[src/rtl/mux2_4.sv]
// Two-input WIDTH-bit select with an optional single-entry output register
// and a valid/ready handshake for use inside back-pressured pipelines.
module mux2_4 #(
  parameter int unsigned WIDTH   = 4,
  parameter int unsigned OUT_REG = 1
) (
  input  logic             clk,
  input  logic             rst,
  input  logic [WIDTH-1:0] a,
  input  logic [WIDTH-1:0] b,
  input  logic             sel,
  input  logic             in_valid,
  output logic             in_ready,
  output logic [WIDTH-1:0] out,
  output logic             out_valid,
  input  logic             out_ready
);

  logic [WIDTH-1:0] mux_val;

  // Bit-exact operand select
  always_comb begin
    mux_val = a;
    if (sel) mux_val = b;
  end

  if (OUT_REG != 0) begin : g_reg

    logic [WIDTH-1:0] out_q;
    logic             valid_q;
    logic             accept;

    // Stage is free when empty or when its current result leaves this cycle
    assign in_ready = ~valid_q | out_ready;
    assign accept   = in_valid & in_ready;

    // Output register: load on accept, drop valid on consume, hold otherwise
    always_ff @(posedge clk or posedge rst) begin
      if (rst) begin
        out_q   <= '0;
        valid_q <= 1'b0;
      end else if (accept) begin
        out_q   <= mux_val;
        valid_q <= 1'b1;
      end else if (out_ready) begin
        valid_q <= 1'b0;
      end
    end

    assign out       = out_q;
    assign out_valid = valid_q;

  end else begin : g_comb

    // Pass-through; reset still blanks the output while asserted
    always_comb begin
      out       = mux_val;
      out_valid = in_valid;
      if (rst) begin
        out       = '0;
        out_valid = 1'b0;
      end
    end

    assign in_ready = out_ready;

  end

  // An unknown select on a valid input cannot produce a defined result
  a_sel_known : assert property (@(posedge clk) disable iff (rst)
    in_valid |-> !$isunknown(sel));

endmodule

[config.mk]
export PLATFORM = asap7
export DESIGN_NAME = mux2_4
export DESIGN_NICKNAME = d
export VERILOG_FILES = /design/src/rtl/mux2_4.sv
export SDC_FILE = /design/constraint.sdc
export NUM_CORES = 1
export LEC_CHECK = 0
export BUFFER_PORTS_ARGS = -buffer_cell BUFx2_ASAP7_75t_R
export CORE_AREA = 1.5 1.5 5.6 5.8
export CORNER = WC
export DETAILED_ROUTE_END_ITERATION = 10
export DIE_AREA = 0 0 7.1 7.3
export HOLD_SLACK_MARGIN = 2.0
export PLACE_DENSITY = 0.6
export SLEW_MARGIN = 20
export SYNTH_ARGS = -nofsm -noshare
export SYNTH_HDL_FRONTEND = slang
export SYNTH_SLANG_ARGS = --single-unit
export TNS_END_PERCENT = 10
[constraint.sdc]
# times in ps, capacitances in fF
create_clock -name clk -period 360 [get_ports clk]
set_input_delay 108 -clock clk [delete_from_list [all_inputs] [get_ports clk]]
set_output_delay 108 -clock clk [all_outputs]
set_load 2 [all_outputs]
# ---- Word level (Yosys, flattened, before mapping)
# Cells that the tools add are included.
dict set report op_classes {
  n_mux 3
  bitwise 3
  reduce_logical 1
}
# op n
set op_table {}
lappend op_table {{4-bit two-way mux} 1}
lappend op_table {{1-bit two-way mux} 2}
lappend op_table {{2-bit nonzero test} 1}
lappend op_table {{1-bit AND} 1}
lappend op_table {{1-bit inverter} 1}
lappend op_table {{1-bit bitwise OR} 1}
dict set report totals {
  regBits 5
  output_inout_bits 6
  elab_cells 9
}

# ---- Logic depth before layout (Yosys ltp)
# Gate-level depths: netlist of run 1.
dict set report logic_depth {
  ltp_word 4
  depth_mapped 4
}

# ---- Least setup slack after synthesis of run 1
# Ideal clock, no wire load.
dict set report synth_path {
  kind {input to output}
  from {input out_ready}
  to {output in_ready}
  arrival_time_ps 170.9
  setup_slack_ps 81.1
  path_stages 2
  path_buffers 1
  cell_sequence {OR2x2 -> BUFx6f}
}
dict set report synth_between {
  elab_chain_len 1
}
# element line
set synth_lines {}
lappend synth_lines {{start, declared} 16} ;# input logic out_ready
lappend synth_lines {{1-bit bitwise OR} 34} ;# assign in_ready = ~valid_q | out_ready;
lappend synth_lines {{end, declared} 13} ;# output logic in_ready,
# No other way between the ends.

# ---- Worst setup path after layout of run 1
dict set report layout_path {
  from {register g_reg.valid_q, in the netlist out_valid}
  to {output in_ready}
}
dict set report layout_between {
  elab_chain_len 2
}
# element line
set layout_lines {}
lappend layout_lines {{start, declared} 30} ;# logic valid_q;
lappend layout_lines {{start signal, assigned} 41} ;# valid_q <= 1'b0;
lappend layout_lines {{start signal, assigned} 44} ;# valid_q <= 1'b1;
lappend layout_lines {{start signal, assigned} 46} ;# valid_q <= 1'b0;
lappend layout_lines {{1-bit inverter} 34}
lappend layout_lines {{1-bit bitwise OR} 34}
# No other way between the ends.

==> flow_summary_export.csv, run 1 <==
group,metric,value,unit
cells_and_area,post-route-util,0.413,
route,first_pass_iters,2,
setup_path,critPathMaxStageDelay,100,ps
clock_network,worst_skew_pair.late_latency,51,ps
sta,worst_slew_pin_slew,60.3,ps
cells_and_area,syn_to_final_growth,53.5,%
clock_network,clock_tree.root_cell,"BUFx2_ASAP7_75t_R",
floorplanning,core,16.4,um^2
clock_network,clk_pin_slew_worst_paths,18,ps
pwr,worst_ir_drop_vdd,0.00132,V
route,m4WireLength,12,um
route,final_antenna_net_count,0,
setup_path,cp_top_family,"flip-flops",
clock_network,cts-hold-fix-buffers,0,
floorplanning,die-height,7.30,um
synth,synthesis.yosys.warnings,1,
sta,hold_violations,0,
sta,slew_limit_headroom,0.812,
synth,synthesis.area_per_instance,0.126,um^2
sta,setup_slack,6.44,ps
route,m3_length,30,um
setup_path,r2r-start,"out_valid",
synth,synthCells,35,
clock_network,cts_max_path_buffers,2,
global_route,grt_pass1_wl,131,um
job,drv_cap,0,
sta,finalClockSkew,1.93,ps
setup_path,reg2reg_depth,3,
global_route,grt_util_all_layers,0.0221,
placement,numPortBuffers,18,
global_route,grt-ovfl-total,0,
setup_path,timing.critical_path.cells,"OR2x2 > BUFx2",
synth,synth_seq_cells,5,
synth,synth-seq-area-share,0.429,
sta,slew_violations,0,
synth,synth_flop_cell,"DFFASRHQNx1_ASAP7_75t_R",
cells_and_area,final_nets,73,
synth,synthDominantAreaCellType,"DFFASRHQNx1_ASAP7_75t_R",
floorplanning,die_area,51.8,um^2
route,final_routed_wire_length_divided_by_cell_count,0.933,um
clock_network,clkSinkCount,5,
setup_path,start_kind,"register",
synth,syn-cell-area,4.42,um^2
route,route.vias.total,328,
setup_path,cp_num_buf_inv,1,
pwr,total_leakage_power,53.8,nW
pwr,cell_area_power_density,5750,nW/um^2
setup_path,critical_path_arrival,246,ps
cells_and_area,layout-drive-gt1-share,0.492,
placement,dp_worst_setup_slack,34.3,ps
route,drtIter0Drc,1,
route,drt-vias-per-instance,3.69,
pwr,p_total,0.0000390,W
status,status,"complete, no violations",
sta,final_period_minus_worst_setup_slack,354,ps
synth,yosys.cell_types.count,10,
clock_network,post_cts_resize_count,0,
sta,fin_crit_sh,0.982,
setup_path,timing.critical_path.slowest_stage_cell,"DFFASRHQNx1_ASAP7_75t_R",
route,detail_route.drc_violations,0,
route,m2_length,29,um
setup_path,criticalPathCategory,"reg -> out",
clock_network,cts_buffers,3,
floorplanning,initial_core_util,0.269,
floorplanning,ioPinCount,19,
cells_and_area,antenna-diode-count,0,
synth,synth.top_cells.by_area,"DFFASRHQNx1_ASAP7_75t_R 43%, INVx1_ASAP7_75t_R 11%, AOI21x1_ASAP7_75t_R 11%",
placement,hpwl,80.5,um
sta,setup_failing_eps_final,0,
setup_path,timing.critical_path.fanout_max,3,
floorplanning,floorplan.die.width,7.10,um
setup_path,required,252,ps
clock_network,cts.repair_timing.setup_buffer_count,0,
sta,worst_hold_slack,67.8,ps
route,wl,83,um
setup_path,critical_path.reg2reg.endpoint,"out[3]",
setup_path,r2r_setup_slack,101,ps
hold_path,hold_class,"in -> async",
sta,final.setup.tns,0,ps
sta,fmaxAchievable,2830,MHz
synth,synth_largest_type_area_fraction,0.429,
sta,grt_setup_unrepaired,"no",
clock_network,h_tree_level_count,1,
synth,synth_most_common_cell,"INVx1_ASAP7_75t_R",
floorplanning,floorplan.rows,15,
setup_path,critical_path.endpoint_type,"output port",
setup_path,critical_path_cell_count,2,
synth,postSynth.asyncResetShare,1.00,
placement,globalplace.congestion,0.457,
global_route,grt_start_max_net_pins,9,
global_route,via_count_of_the_first_global_routing_pass,338,
synth,netlist_top_cells_count,"11 x INVx1_ASAP7_75t_R, 5 x DFFASRHQNx1_ASAP7_75t_R, 5 x NAND2x1_ASAP7_75t_R",
clock_network,cts_tree,"done",
stage by stage:
stage               instance area [um^2]  instances
global route                        6.78         89
global placement                    6.49         85
finish                              6.78         89
CTS                                 6.78         89
floorplan                           4.59         39
detailed placement                  6.49         85
logic make-up after synthesis:
group,after synthesis,synth area share
flip-flops,5,0.429
AND/OR/NAND/NOR,7,0.152
other,1,0.00990
buffers and inverters,13,0.175
AO/OA/AOI/OAI,9,0.234
report_power, final:
| group | leakage (nW) | internal [W] | switching [W] |
|---|---|---|---|
| Clock | 3.77 | 0.00000864 | 0.00000495 |
| Sequential | 13.2 | 0.0000135 | 0.00000132 |
| Combinational | 36.9 | 0.00000524 | 0.00000524 |
| Total | 53.8 | 0.0000274 | 0.0000115 |
worst reg2reg max path: stages, from the launching register on:
cell,delay (ps)
DFFASRHQNx1_ASAP7_75t_R,100
OA21x2_ASAP7_75t_R,51
OA211x2_ASAP7_75t_R,57
AOI21x1_ASAP7_75t_R,20
layer usage:
metal	global-route usage	up-vias	share of wire
M2	0.0359	149	0.35
M4	0.0130	11	0.14
M6	0	0	0
M7	0	-	0
M1	-	146	-
M5	0.0322	0	0.13
M3	0.0322	22	0.36
area by class of cell:
type	instances	area, um^2
well taps	30	0.875
inverters	11	0.481
multi-input cells	16	1.71
repair buffers	18	1.31
fillers	96	9.62
flip-flops and latches	5	1.90
clock buffers	4	0.292
tie cells	5	0.219
registers in the layout, summed over array words and instances, names as in the netlist:
signal,flops
out,4
out_valid,1
worst max-delay path by stage:
| stage | startpoint | slack [ps] | end |
|---|---|---|---|
| 2_1_floorplan | out_ready | 81 | in_ready |
| 3_3_place_gp | out_ready | 36 | in_ready |
| 3_5_place_dp | out_ready | 34 | in_ready |
| 4_1_cts | out_valid | 5 | in_ready |
| 5_1_grt | out_valid | 0.1 | in_ready |
| 6_report | out_valid | 6 | in_ready |
placed cells by master, fill, tap and decap left out:
master	netlist	layout
NAND2x1_ASAP7_75t_R	5	5
BUFx2_ASAP7_75t_R	0	22
AOI21x1_ASAP7_75t_R	4	4
INVx1_ASAP7_75t_R	11	11
NAND2x2_ASAP7_75t_R	1	1
TIEHIx1_ASAP7_75t_R	1	5
OR2x2_ASAP7_75t_R	1	1
DFFASRHQNx1_ASAP7_75t_R	5	5
OA211x2_ASAP7_75t_R	4	4
OA21x2_ASAP7_75t_R	1	1
Note: power is estimated with default switching activity, not from simulation.
==> inputs of run 2 (changes only) <==
--- a/config.mk
+++ b/config.mk
@@ -8,6 +8,7 @@
 export BUFFER_PORTS_ARGS = -buffer_cell BUFx2_ASAP7_75t_R
 export CORE_AREA = 1.5 1.5 5.6 5.8
 export CORNER = WC
+export CTS_BUF_LIST = BUFx16f_ASAP7_75t_R
 export DETAILED_ROUTE_END_ITERATION = 10
 export DIE_AREA = 0 0 7.1 7.3
 export HOLD_SLACK_MARGIN = 2.0
==> run 2 against run 1 <==
- die area did not move
- critical path depth unchanged
- power grew 100%
- global-route usage up 0.20 points
- first-iteration DRC count rose by 100%
- flip-flop and latch count stayed put
- core utilization grew 4.4 points
- combinational power is essentially flat
- largest power group is now the clock network
- fmax grew 2.1%
- final cell count did not move
- worst hold slack improved by 8.2 ps
==> flow_summary_export.csv, run 2 (synthesis gave the netlist of run 1 again) <==
group,metric,value,unit
status,status,"complete, no violations",
pwr,total_leakage_power,71.6,nW
placement,placed_cells,85,
global_route,grt_start_max_net_pins,9,
route,final_antenna_net_count,0,
floorplanning,floorplan.rows,15,
clock_network,clk_pin_slew_worst_paths,10,ps
floorplanning,ioPinCount,19,
placement,hpwl,80.5,um
sta,fin_crit_sh,0.962,
cells_and_area,commonest_non_fill_non_tap_cell_in_the_layout,"BUFx2_ASAP7_75t_R",
clock_network,cts_max_path_buffers,2,
clock_network,cts_tree,"done",
floorplanning,die_area,51.8,um^2
global_route,grt-ovfl-total,0,
cells_and_area,layout-drive-gt1-share,0.475,
global_route,grt_pass1_wl,138,um
floorplanning,initial_core_util,0.269,
pwr,cell_area_power_density,10600,nW/um^2
cells_and_area,final_nets,73,
clock_network,clkSinkCount,5,
sta,setup_failing_eps_final,0,
cells_and_area,footprint_of_the_multi_input_gates,1.71,um^2
sta,slew_limit_headroom,0.811,
global_route,grt_util_all_layers,0.0241,
clock_network,cts.repair_timing.setup_buffer_count,0,
pwr,p_total,0.0000795,W
clock_network,cts_buffers,3,
route,final_routed_wire_length_divided_by_cell_count,0.966,um
setup_path,required,252,ps
clock_network,clock_tree.root_cell,"BUFx16f_ASAP7_75t_R",
sta,fmaxAchievable,2890,MHz
route,drt-vias-per-instance,3.64,
setup_path,criticalPathCategory,"reg -> out",
sta,worst_slew_pin_slew,60.5,ps
route,drtIter0Drc,2,
cells_and_area,syn_to_final_growth,69.6,%
setup_path,timing.critical_path.cells,"OR2x2 > BUFx2",
pwr,worst_ir_drop_vdd,0.00311,V
setup_path,critical_path.endpoint_type,"output port",
sta,slew_violations,0,
floorplanning,core,16.4,um^2
placement,globalplace.congestion,0.457,
sta,final_period_minus_worst_setup_slack,346,ps
clock_network,post_cts_resize_count,0,
cells_and_area,fillers,94,
placement,numPortBuffers,18,
floorplanning,die-height,7.30,um
route,wl,86,um
setup_path,start_kind,"register",
cells_and_area,most_frequent_cells_in_the_layout,"18 x BUFx2_ASAP7_75t_R, 12 x INVx1_ASAP7_75t_R, 5 x NAND2x1_ASAP7_75t_R, 5 x DFFASRHQNx1_ASAP7_75t_R, 5 x TIEHIx1_ASAP7_75t_R",
cells_and_area,antenna-diode-count,0,
job,drv_cap,0,
clock_network,worst_skew_pair.late_latency,47,ps
setup_path,critical_path_arrival,238,ps
cells_and_area,largest_register_ff_count,4,
route,detail_route.drc_violations,0,
setup_path,timing.critical_path.fanout_max,3,
clock_network,h_tree_level_count,1,
sta,hold_violations,0,
sta,final.setup.tns,0,ps
sta,finalClockSkew,0.820,ps
route,first_pass_iters,3,
cells_and_area,register_area,1.90,um^2
clock_network,cts-hold-fix-buffers,0,
global_route,via_count_of_the_first_global_routing_pass,354,
hold_path,hold_class,"in -> async",
setup_path,critPathMaxStageDelay,97,ps
sta,grt_setup_unrepaired,"no",
route,route.vias.total,324,
floorplanning,floorplan.die.width,7.10,um
setup_path,timing.critical_path.slowest_stage_cell,"DFFASRHQNx1_ASAP7_75t_R",
cells_and_area,final_cells,89,
## run 2: final timing paths
check | slack [ps] | depth (start not counted) | from | endpoint
setup / recovery | 14 | 2 | out_valid | in_ready
hold / removal | 76 | 2 | rst | out[1]
setup reg to reg | 101 | 3 | out_valid | out[3]
hold reg to reg | 84 | 1 | out[1] | out[1]
max in group asynchronous | 269 | 2 | rst | out_valid
min in group clk | 84 | 1 | out[1] | out[1]
## run 2: per-stage QoR
step                hold WS, ps  setup WS [ps]  instance area, um^2   util
floorplan                  80.7           81.1                 4.59      -
global placement           85.0           35.8                 6.49  0.396
detailed placement         84.8           34.3                 6.49  0.396
CTS                        77.0           12.5                 7.49  0.457
global route               78.7           7.98                 7.49  0.457
finish                     75.9           13.6                 7.49  0.457
## run 2: critical path, delay by kind of cell (launching register included)
family / cells / cell delay (ps)
buf+inv: 1 / 39
simple gates: 1 / 55
flops: 1 / 97
## run 2: where the power goes
| part | switching, W | leakage [nW] | internal (W) |
|---|---|---|---|
| Clock | 0.00000879 | 21.6 | 0.0000452 |
| Sequential | 0.00000132 | 13.2 | 0.0000136 |
| Combinational | 0.00000526 | 36.9 | 0.00000524 |
## run 2: routing by layer
layer | part of all wire | GRT usage | vias up | routed length (um)
M1 | - | - | 146 | -
M2 | 0.34 | 0.0387 | 146 | 29
M3 | 0.36 | 0.0347 | 22 | 31
M4 | 0.16 | 0.0178 | 10 | 14
M5 | 0.13 | 0.0322 | 0 | 11
M6 | 0 | 0 | 0 | 0
M7 | 0 | 0 | - | 0
## run 2: final cells by class
cell class	instances	area share
flip-flops and latches	5	0.253
multi-input cells	16	0.228
repair buffers	18	0.175
clock buffers	3	0.128
well taps	30	0.117
inverters	11	0.0642
tie cells	5	0.0292
clock inverters	1	0.00584
==> inputs of run 3 (changes only) <==
--- a/config.mk
+++ b/config.mk
@@ -12,7 +12,7 @@
 export DETAILED_ROUTE_END_ITERATION = 10
 export DIE_AREA = 0 0 7.1 7.3
 export HOLD_SLACK_MARGIN = 2.0
-export PLACE_DENSITY = 0.6
+export PLACE_DENSITY = 0.62
 export SLEW_MARGIN = 20
 export SYNTH_ARGS = -nofsm -noshare
 export SYNTH_HDL_FRONTEND = slang
==> constraint.sdc (replaced) <==
# times in ps, capacitances in fF
create_clock -name clk -period 310 [get_ports clk]
set_input_delay 93 -clock clk [delete_from_list [all_inputs] [get_ports clk]]
set_output_delay 93 -clock clk [all_outputs]
set_load 2 [all_outputs]
==> run 3 against run 2 <==
- the flow now finishes with violations (negative setup slack)
- largest cell class unchanged
- worst hold slack worse by 15 ps
- critical path depth is the same
- critical endpoint unchanged
- core utilization grew 0.89 points
- global-route usage about the same
==> flow_summary_export.csv, run 3 (synthesis gave the netlist of run 1 again) <==
group,metric,value,unit
status,status,"finished with violations",
status,failed_checks,"negative setup slack",
setup_path,critPathMaxStageDelay,97,ps
setup_path,cp_top_family,"flip-flops",
route,m3_length,28,um
sta,setup_slack,-2.66,ps
setup_path,critical_path.endpoint_type,"output port",
sta,fmaxAchievable,3200,MHz
placement,placed_cell_area,6.56,um^2
setup_path,r2r-start,"out_valid",
route,m2_length,33,um
setup_path,criticalPathCategory,"reg -> out",
global_route,via_count_of_the_first_global_routing_pass,350,
floorplanning,die-height,7.30,um
pwr,proportion_of_total_power_due_to_net_switching,0.195,
sta,slew_limit_headroom,0.812,
setup_path,critical_path_arrival,220,ps
route,route.vias.total,332,
route,drt-vias-per-instance,3.69,
route,drtIter0Drc,1,
cells_and_area,final_nets,74,
cells_and_area,post-route-util,0.466,
clock_network,cts_tree,"done",
hold_path,hold_class,"in -> async",
floorplanning,initial_core_util,0.269,
route,detail_route.drc_violations,0,
sta,fin_crit_sh,1.01,
sta,grt_setup_unrepaired,"yes",
pwr,pwr-share-seq,0.187,
setup_path,timing.critical_path.cells,"OR2x2 > BUFx6f",
job,drv_cap,0,
setup_path,required,217,ps
placement,globalplace.congestion,0.457,
cells_and_area,fillers,104,
sta,final_period_minus_worst_setup_slack,313,ps
sta,worst_slew_pin_slew,60.1,ps
pwr,netSwitchingPower,0.0000181,W
route,final_routed_wire_length_divided_by_cell_count,0.989,um
clock_network,clkSinkCount,5,
pwr,worst_ir_drop_vdd,0.00384,V
floorplanning,ioPinCount,19,
floorplanning,die_area,51.8,um^2
cells_and_area,most_frequent_cells_in_the_layout,"18 x BUFx2_ASAP7_75t_R, 12 x INVx1_ASAP7_75t_R, 5 x NAND2x1_ASAP7_75t_R, 5 x DFFASRHQNx1_ASAP7_75t_R, 5 x TIEHIx1_ASAP7_75t_R",
global_route,grt_util_all_layers,0.0236,
global_route,grt_pass1_wl,136,um
setup_path,timing.critical_path.fanout_max,3,
route,first_pass_iters,2,
cells_and_area,commonest_non_fill_non_tap_cell_in_the_layout,"BUFx2_ASAP7_75t_R",
route,final_antenna_net_count,0,
sta,setup_failing_eps_final,1,
setup_path,cp_num_buf_inv,1,
global_route,grt-ovfl-total,0,
placement,numPortBuffers,18,
clock_network,cts_max_path_buffers,2,
clock_network,clock_tree.root_cell,"BUFx16f_ASAP7_75t_R",
pwr,clock_power_share,0.675,
clock_network,worst_skew_pair.late_latency,47,ps
clock_network,h_tree_level_count,1,
placement,hpwl,81.7,um
floorplanning,floorplan.rows,15,
setup_path,start_kind,"register",
pwr,total_internal_power,0.0000748,W
floorplanning,core,16.4,um^2
cells_and_area,largest_register_ff_count,4,
cells_and_area,syn_to_final_growth,72.9,%
setup_path,timing.critical_path.slowest_stage_cell,"DFFASRHQNx1_ASAP7_75t_R",
floorplanning,floorplan.die.width,7.10,um
route,wl,89,um
pwr,cell_area_power_density,12200,nW/um^2
setup_path,worstSetupStartpoint,"out_valid",
sta,final.setup.tns,-2.66,ps
pwr,total_leakage_power,74.4,nW
cells_and_area,layout-drive-gt1-share,0.483,
clock_network,clk_pin_slew_worst_paths,10,ps
clock_network,cts.repair_timing.setup_buffer_count,0,
setup_path,r2r_setup_slack,51,ps
pwr,comb_power_share,0.138,
route,m4WireLength,10,um
global_route,grt_start_max_net_pins,9,
sta,hold_violations,0,
cells_and_area,design_area,7.64,um^2
sta,slew_violations,0,
cells_and_area,antenna-diode-count,0,
pwr,p_total,0.0000930,W
sta,finalClockSkew,0.789,ps
clock_network,cts_buffers,3,
## run 3: cell count changes in the layout (fill, tap and decap cells not counted)
cell,previous run,this run
BUFx6f_ASAP7_75t_R,0,1
## run 3: power groups by stage
stage	logic, W	clock network, W	registers (W)
finish	0.0000128	0.0000628	0.0000174
global route	0.0000136	0.0000642	0.0000175
CTS	0.0000130	0.0000632	0.0000174
detailed placement	0.0000127	0	0.0000175
global placement	0.0000125	0	0.0000175
floorplan	0.00000820	0	0.0000173
## run 3: worst register-to-register path: cells and delay by family, from the launching register on
| kind | cells | stage delay (ps) |
|---|---|---|
| flip-flops | 1 | 97 |
| AO/OA/AOI/OAI | 3 | 128 |
## run 3: final timing paths
path	end	cells past startpoint
setup reg to reg	out[1]	3
setup / recovery	in_ready	2
min in group clk	out[0]	1
hold reg to reg	out[0]	1
max in group asynchronous	out[3]	2
hold / removal	out[0]	2
## run 3: metrics by stage
stage / worst slack [ps] / hold WS (ps) / std cells
global route: -8.09 / 63.7 / 90
floorplan: 52.1 / 80.5 / 39
finish: -2.66 / 61.0 / 90
global placement: 28.4 / 84.6 / 86
CTS: -4.08 / 61.3 / 90
detailed placement: 27.7 / 84.6 / 86
## run 3: timing repair
| action | 4_1_cts | 5_1_grt |
|---|---|---|
| hold buffers | 0 | 0 |
| gates resized for setup | 2 | 0 |
| pin swaps | 1 | 0 |
| setup endpoints to repair | 1 | 1 |
## run 3: area by class of cell
class | instances | area (um^2) | share of cell area
Clock buffer | 3 | 0.962 | 0.126
Clock inverter | 1 | 0.0437 | 0.00573
Inverter | 11 | 0.481 | 0.0630
Multi-Input combinational cell | 16 | 1.71 | 0.223
Sequential cell | 5 | 1.90 | 0.248
Tap cell | 30 | 0.875 | 0.115
Tie cell | 5 | 0.219 | 0.0286
Timing Repair Buffer | 19 | 1.46 | 0.191
## run 3: metal layers
layer  up-vias  share of wire  track usage
M4          12           0.11       0.0146
M1         148              -            -
M3          23           0.31       0.0315
M2         149           0.37       0.0351
M7           -              0            0
M6           0              0            0
M5           0           0.19       0.0416
